**config.mk**
```make
export PLATFORM = asap7
export DESIGN_NAME = imm_packer
export DESIGN_NICKNAME = d
export VERILOG_FILES = /design/src/rtl/mips_pkg.sv /design/src/rtl/imm_classify.sv /design/src/rtl/imm_packer.sv
export SDC_FILE = /design/constraint.sdc
export NUM_CORES = 1
export LEC_CHECK = 0
export ABC_AREA = 0
export ABC_CLOCK_PERIOD_IN_PS = 460
export BUFFER_PORTS_ARGS = -buffer_cell BUFx2_ASAP7_75t_R
export CAP_MARGIN = 30
export CORE_AREA = 1 1 10.6 10.8
export CORNER = TC
export CTS_CLUSTER_DIAMETER = 50
export DETAILED_ROUTE_END_ITERATION = 10
export DIE_AREA = 0 0 11.6 11.8
export GPL_ROUTABILITY_DRIVEN = 0
export PLACE_DENSITY_LB_ADDON = 0.2
export SETUP_SLACK_MARGIN = 50.0
export SLEW_MARGIN = 20
export SYNTH_ARGS = -nofsm -noshare
export SYNTH_HDL_FRONTEND = slang
export SYNTH_SLANG_ARGS = --single-unit
export TNS_END_PERCENT = 20
```
**constraint.sdc**
```tcl
# times in ps, capacitances in fF
create_clock -name clk -period 460 [get_ports clk]
set_input_delay 23 -clock clk [delete_from_list [all_inputs] [get_ports clk]]
set_output_delay 23 -clock clk [all_outputs]
set_load 2 [all_outputs]
```
**src/rtl/mips_pkg.sv**
```systemverilog
// Shared MIPS constants: immediate-type opcodes, extender modes, and the packer's
// state and constant-class encodings.
package mips_pkg;

  localparam logic [5:0] OP_ADDIU = 6'b001001;
  localparam logic [5:0] OP_ORI   = 6'b001101;
  localparam logic [5:0] OP_LUI   = 6'b001111;

  localparam logic [1:0] EOP_SIGN  = 2'b00;
  localparam logic [1:0] EOP_ZERO  = 2'b01;
  localparam logic [1:0] EOP_UPPER = 2'b10;

  typedef enum logic [1:0] {
    ST_EMPTY  = 2'd0,
    ST_SINGLE = 2'd1,
    ST_FIRST  = 2'd2
  } pack_state_e;

  typedef enum logic [1:0] {
    CLS_SIGN  = 2'd0,
    CLS_ZERO  = 2'd1,
    CLS_UPPER = 2'd2,
    CLS_PAIR  = 2'd3
  } imm_cls_e;

endpackage

```
**src/rtl/imm_classify.sv**
```systemverilog
// Picks the shortest materialisation class for a 32-bit constant; the first
// matching class wins, so zero lands in the sign-extended addiu class.
module imm_classify
  import mips_pkg::*;
(
  input  logic [31:0] value,
  output imm_cls_e    cls
);

  logic sign_fit;

  assign sign_fit = (&value[31:15]) || ~(|value[31:15]);

  always_comb begin
    cls = CLS_PAIR;
    if (sign_fit)
      cls = CLS_SIGN;
    else if (value[31:16] == 16'h0000)
      cls = CLS_ZERO;
    else if (value[15:0] == 16'h0000)
      cls = CLS_UPPER;
  end

endmodule

```
**src/rtl/imm_packer.sv**
```systemverilog
// One-entry registered stage turning a constant plus destination register into
// one or two MIPS instructions (addiu/ori/lui, or lui+ori), each tagged with its EOp.
module imm_packer
  import mips_pkg::*;
(
  input  logic        clk,
  input  logic        reset,
  input  logic        in_valid,
  output logic        in_ready,
  input  logic [31:0] in_value,
  input  logic [4:0]  in_rt,
  output logic        out_valid,
  input  logic        out_ready,
  output logic [31:0] out_instr,
  output logic [1:0]  out_eop,
  output logic        out_last
);

  pack_state_e state_p0;
  logic [15:0] lo_p0;
  logic [4:0]  rt_p0;

  imm_cls_e    cls;
  logic        accept;
  logic [31:0] nxt_instr;
  logic [1:0]  nxt_eop;
  logic        nxt_last;
  pack_state_e nxt_state;

  imm_classify u_classify (
    .value (in_value),
    .cls   (cls)
  );

  assign in_ready = (state_p0 == ST_EMPTY) || ((state_p0 == ST_SINGLE) && out_ready);
  assign accept   = in_valid && in_ready;

  // First beat for the constant currently offered on the input side.
  always_comb begin
    nxt_instr = {OP_ADDIU, 5'd0, in_rt, in_value[15:0]};
    nxt_eop   = EOP_SIGN;
    nxt_last  = 1'b1;
    nxt_state = ST_SINGLE;
    case (cls)
      CLS_SIGN: begin
        nxt_instr = {OP_ADDIU, 5'd0, in_rt, in_value[15:0]};
        nxt_eop   = EOP_SIGN;
      end
      CLS_ZERO: begin
        nxt_instr = {OP_ORI, 5'd0, in_rt, in_value[15:0]};
        nxt_eop   = EOP_ZERO;
      end
      CLS_UPPER: begin
        nxt_instr = {OP_LUI, 5'd0, in_rt, in_value[31:16]};
        nxt_eop   = EOP_UPPER;
      end
      default: begin
        nxt_instr = {OP_LUI, 5'd0, in_rt, in_value[31:16]};
        nxt_eop   = EOP_UPPER;
        nxt_last  = 1'b0;
        nxt_state = ST_FIRST;
      end
    endcase
  end

  // Output register stage; reset drops both a held beat and any pending ori half.
  always_ff @(posedge clk) begin
    if (reset) begin
      state_p0  <= ST_EMPTY;
      out_valid <= 1'b0;
      out_instr <= 32'd0;
      out_eop   <= EOP_SIGN;
      out_last  <= 1'b0;
    end else begin
      case (state_p0)
        ST_FIRST: begin
          if (out_ready) begin
            out_instr <= {OP_ORI, rt_p0, rt_p0, lo_p0};
            out_eop   <= EOP_ZERO;
            out_last  <= 1'b1;
            state_p0  <= ST_SINGLE;
          end
        end
        default: begin
          if (accept) begin
            out_valid <= 1'b1;
            out_instr <= nxt_instr;
            out_eop   <= nxt_eop;
            out_last  <= nxt_last;
            state_p0  <= nxt_state;
            lo_p0     <= in_value[15:0];
            rt_p0     <= in_rt;
          end else if ((state_p0 == ST_SINGLE) && out_ready) begin
            out_valid <= 1'b0;
            state_p0  <= ST_EMPTY;
          end
        end
      endcase
    end
  end

endmodule

```
==> results.sh <==
export IMPL_drt_iter0_drc=78
export IMPL_yosys_most_used_dff="DFFHQNx1"
export IMPL_status="finished, final reports clean"
export IMPL_syn_area_per_cell_um2=0.125
export IMPL_vias_per_cell=6.70
export IMPL_firstDrtPassIters=4
export IMPL_maxCapViolations=0
export IMPL_fmax_mhz=3090
export IMPL_drive_gt1_share_pct=49.6
export IMPL_crit_arrival_ps=376
export IMPL_io_buffers=75
export IMPL_required_ps=513
export IMPL_wl_m4_um=78
export IMPL_cp_max_fo=47
export IMPL_fp_dieH_um=11.8
export IMPL_cts_buffer_depth=2
export IMPL_via_count=3537
export IMPL_finalClockSkew_ps=7.01
export IMPL_die_area_um2=137
export IMPL_m3_length_um=471
export IMPL_tightest_slew_ps=200
export IMPL_ant_nets=0
export IMPL_synth_top_area_cell="DFFHQNx1"
export IMPL_total_power_uw=379
export IMPL_hp_class="in -> reg"
export IMPL_p_leak_uw=0.0446
export IMPL_synthArstFlopShare_pct=0
export IMPL_drc=0
export IMPL_grt_max_degree=48
export IMPL_nNetsFinal=496
export IMPL_ys_ff_latch=55
export IMPL_place_hpwl_um=651
export IMPL_area_growth_pct=25.2
export IMPL_fin_crit_sh_pct=70.4
export IMPL_grt_overflow_total=0
export IMPL_relSlewSlack_pct=37.4
export IMPL_track_usage_pct=8.68
export IMPL_row_count=36
export IMPL_syn_area_um2=42.6
export IMPL_ys_types=29
export IMPL_finalWirelength_um=970
export IMPL_start_util_pct=45.9
export IMPL_fin_tns_setup_ps=0
export IMPL_drt_m2_wl_um=379
export IMPL_grt_setup_unrepaired="no"
export IMPL_end_kind="register"
export IMPL_power_density_nw_per_um2=7100
export IMPL_synthCells=342
export IMPL_synth_area_leaders="DFFHQNx1, OA21x2, NOR2x1"
export IMPL_htree_num_levels=2
export IMPL_clk_latency_ps=63
export IMPL_dieWidth_um=11.6
export IMPL_grt_pass1_vias=3323
export IMPL_finalSetupViolCount=0
export IMPL_grt_pass1_wl_um=1550
export IMPL_cts_tree="built"
export IMPL_antenna_cells=0
export IMPL_fin_crit_ps=324
export IMPL_yosysSeqAreaShare_pct=37.6
export IMPL_cts_buffers=5
export IMPL_final_hold_viol_count=0
export IMPL_cts_root_buf="BUFx2"
export IMPL_ios=78
export IMPL_clk_pin_slew_ps=56
export IMPL_ir_drop_mv=2.98
export IMPL_routedWlPerCell_um=1.84
export IMPL_drv_slew=0
export IMPL_synth_top_area_share_pct=37.6
export IMPL_cp_start_kind="register"
export IMPL_cts_sinks=55
export IMPL_core_area_um2=92.9
export IMPL_worstSetupPathType="reg -> reg"
export IMPL_yosys_warnings=1
[report_power, final]
part | total, µW | switching (µW) | internal, µW
registers | 183 | 13.0 | 170
clock network | 84.8 | 49.3 | 35.4
logic | 110 | 52.5 | 57.9
[path summary, 6_finish.rpt]
check	startpoint	slack, ps	to	depth (start not counted)
max	state_p0[1]	136	out_instr[7]	6
min reg2reg	out_instr[18]	57	out_instr[18]	1
max reg2reg	state_p0[1]	136	out_instr[7]	6
min	in_value[17]	2	out_instr[1]	3
[flip-flops by register name (all words and copies together), names as in the netlist]
name / cells
out_instr: 29
out_valid: 1
state_p0: 2
out_last: 1
out_eop: 1
rt_p0: 5
lo_p0: 16
[synthesized netlist by cell type, drive strengths merged (3+ instances only)]
cell type and number:
AND2 17, AND3 5, AND5 15, AO21 26, AOI21 3, AOI211 5
BUF 28, DFFHQN 55, INV 35, NAND2 7, NOR2 41, OA21 39
OA211 25, OAI21 3, OR3 21, OR4 4, OR5 4
[area by class of cell]
cell class | count | area [µm²]
fillers | 509 | 39.6
multi-input cells | 223 | 22.6
flip-flops and latches | 55 | 16.0
repair buffers | 133 | 9.80
well taps | 72 | 2.10
inverters | 35 | 1.53
clock buffers | 6 | 0.802
clock inverters | 2 | 0.394
tie cells | 2 | 0.0875
[per-stage QoR]
stage               util [%]  cells  cell area (µm²)  setup slack, ps  hold slack [ps]
detailed placement      51.8    465             48.1              147             51.1
CTS                     57.0    523             53.0              140           0.0400
global route            57.4    528             53.3              123            0.255
finish                  57.4    528             53.3              136             2.47
global placement        51.8    465             48.1              150             51.1
floorplan                  -    343             42.7              182             18.7
[placed cells by master (no fill, tap or decap), types with 3 or more instances in the layout]
cell type / synthesis / routed
AND2x2: 17 / 17
OR4x1: 4 / 4
OAI21x1: 3 / 3
OA21x2: 39 / 39
AO21x1: 25 / 25
OA211x2: 25 / 25
NOR2x1: 40 / 40
DFFHQNx1: 55 / 55
AND5x1: 15 / 15
NAND2x1: 7 / 7
AOI211x1: 5 / 5
AND3x1: 5 / 5
INVx1: 35 / 35
OR5x1: 4 / 4
OR3x1: 21 / 21
BUFx2: 23 / 135
AOI21x1: 3 / 3
[critical path, cell delays in order (launching register included)]
cell      delay (ps)
DFFHQNx1          74
INVx1             26
NAND2x1           67
BUFx6f            58
AND2x2            32
OA211x2           26
OR3x1             16
[metal layers]
layer	share of wire, %	vias to the layer above	global-route usage (%)
M1	-	1423	-
M7	0	-	0
M4	8.0	47	2.65
M6	0	0	0
M2	39	1861	19.5
M3	49	206	17.6
M5	4.2	0	2.60
[cells by family (layout without fill, tap and decap cells)]
group           Yosys count  in the layout  synth area share [%]
compound gates          105            105                  26.8
other cells               1              2                 0.103
flops                    55             55                  37.6
buf+inv                  63            176                  9.24
simple gates            118            118                  26.2
[repair_timing]
item | in CTS | in global routing
hold buffers | 50 | 5
gates resized for setup | 0 | 0
setup endpoints to repair | 0 | 0
hold endpoints to repair | 36 | 5
setup buffers | 0 | 0
Note: power is estimated with default switching activity, not from simulation.
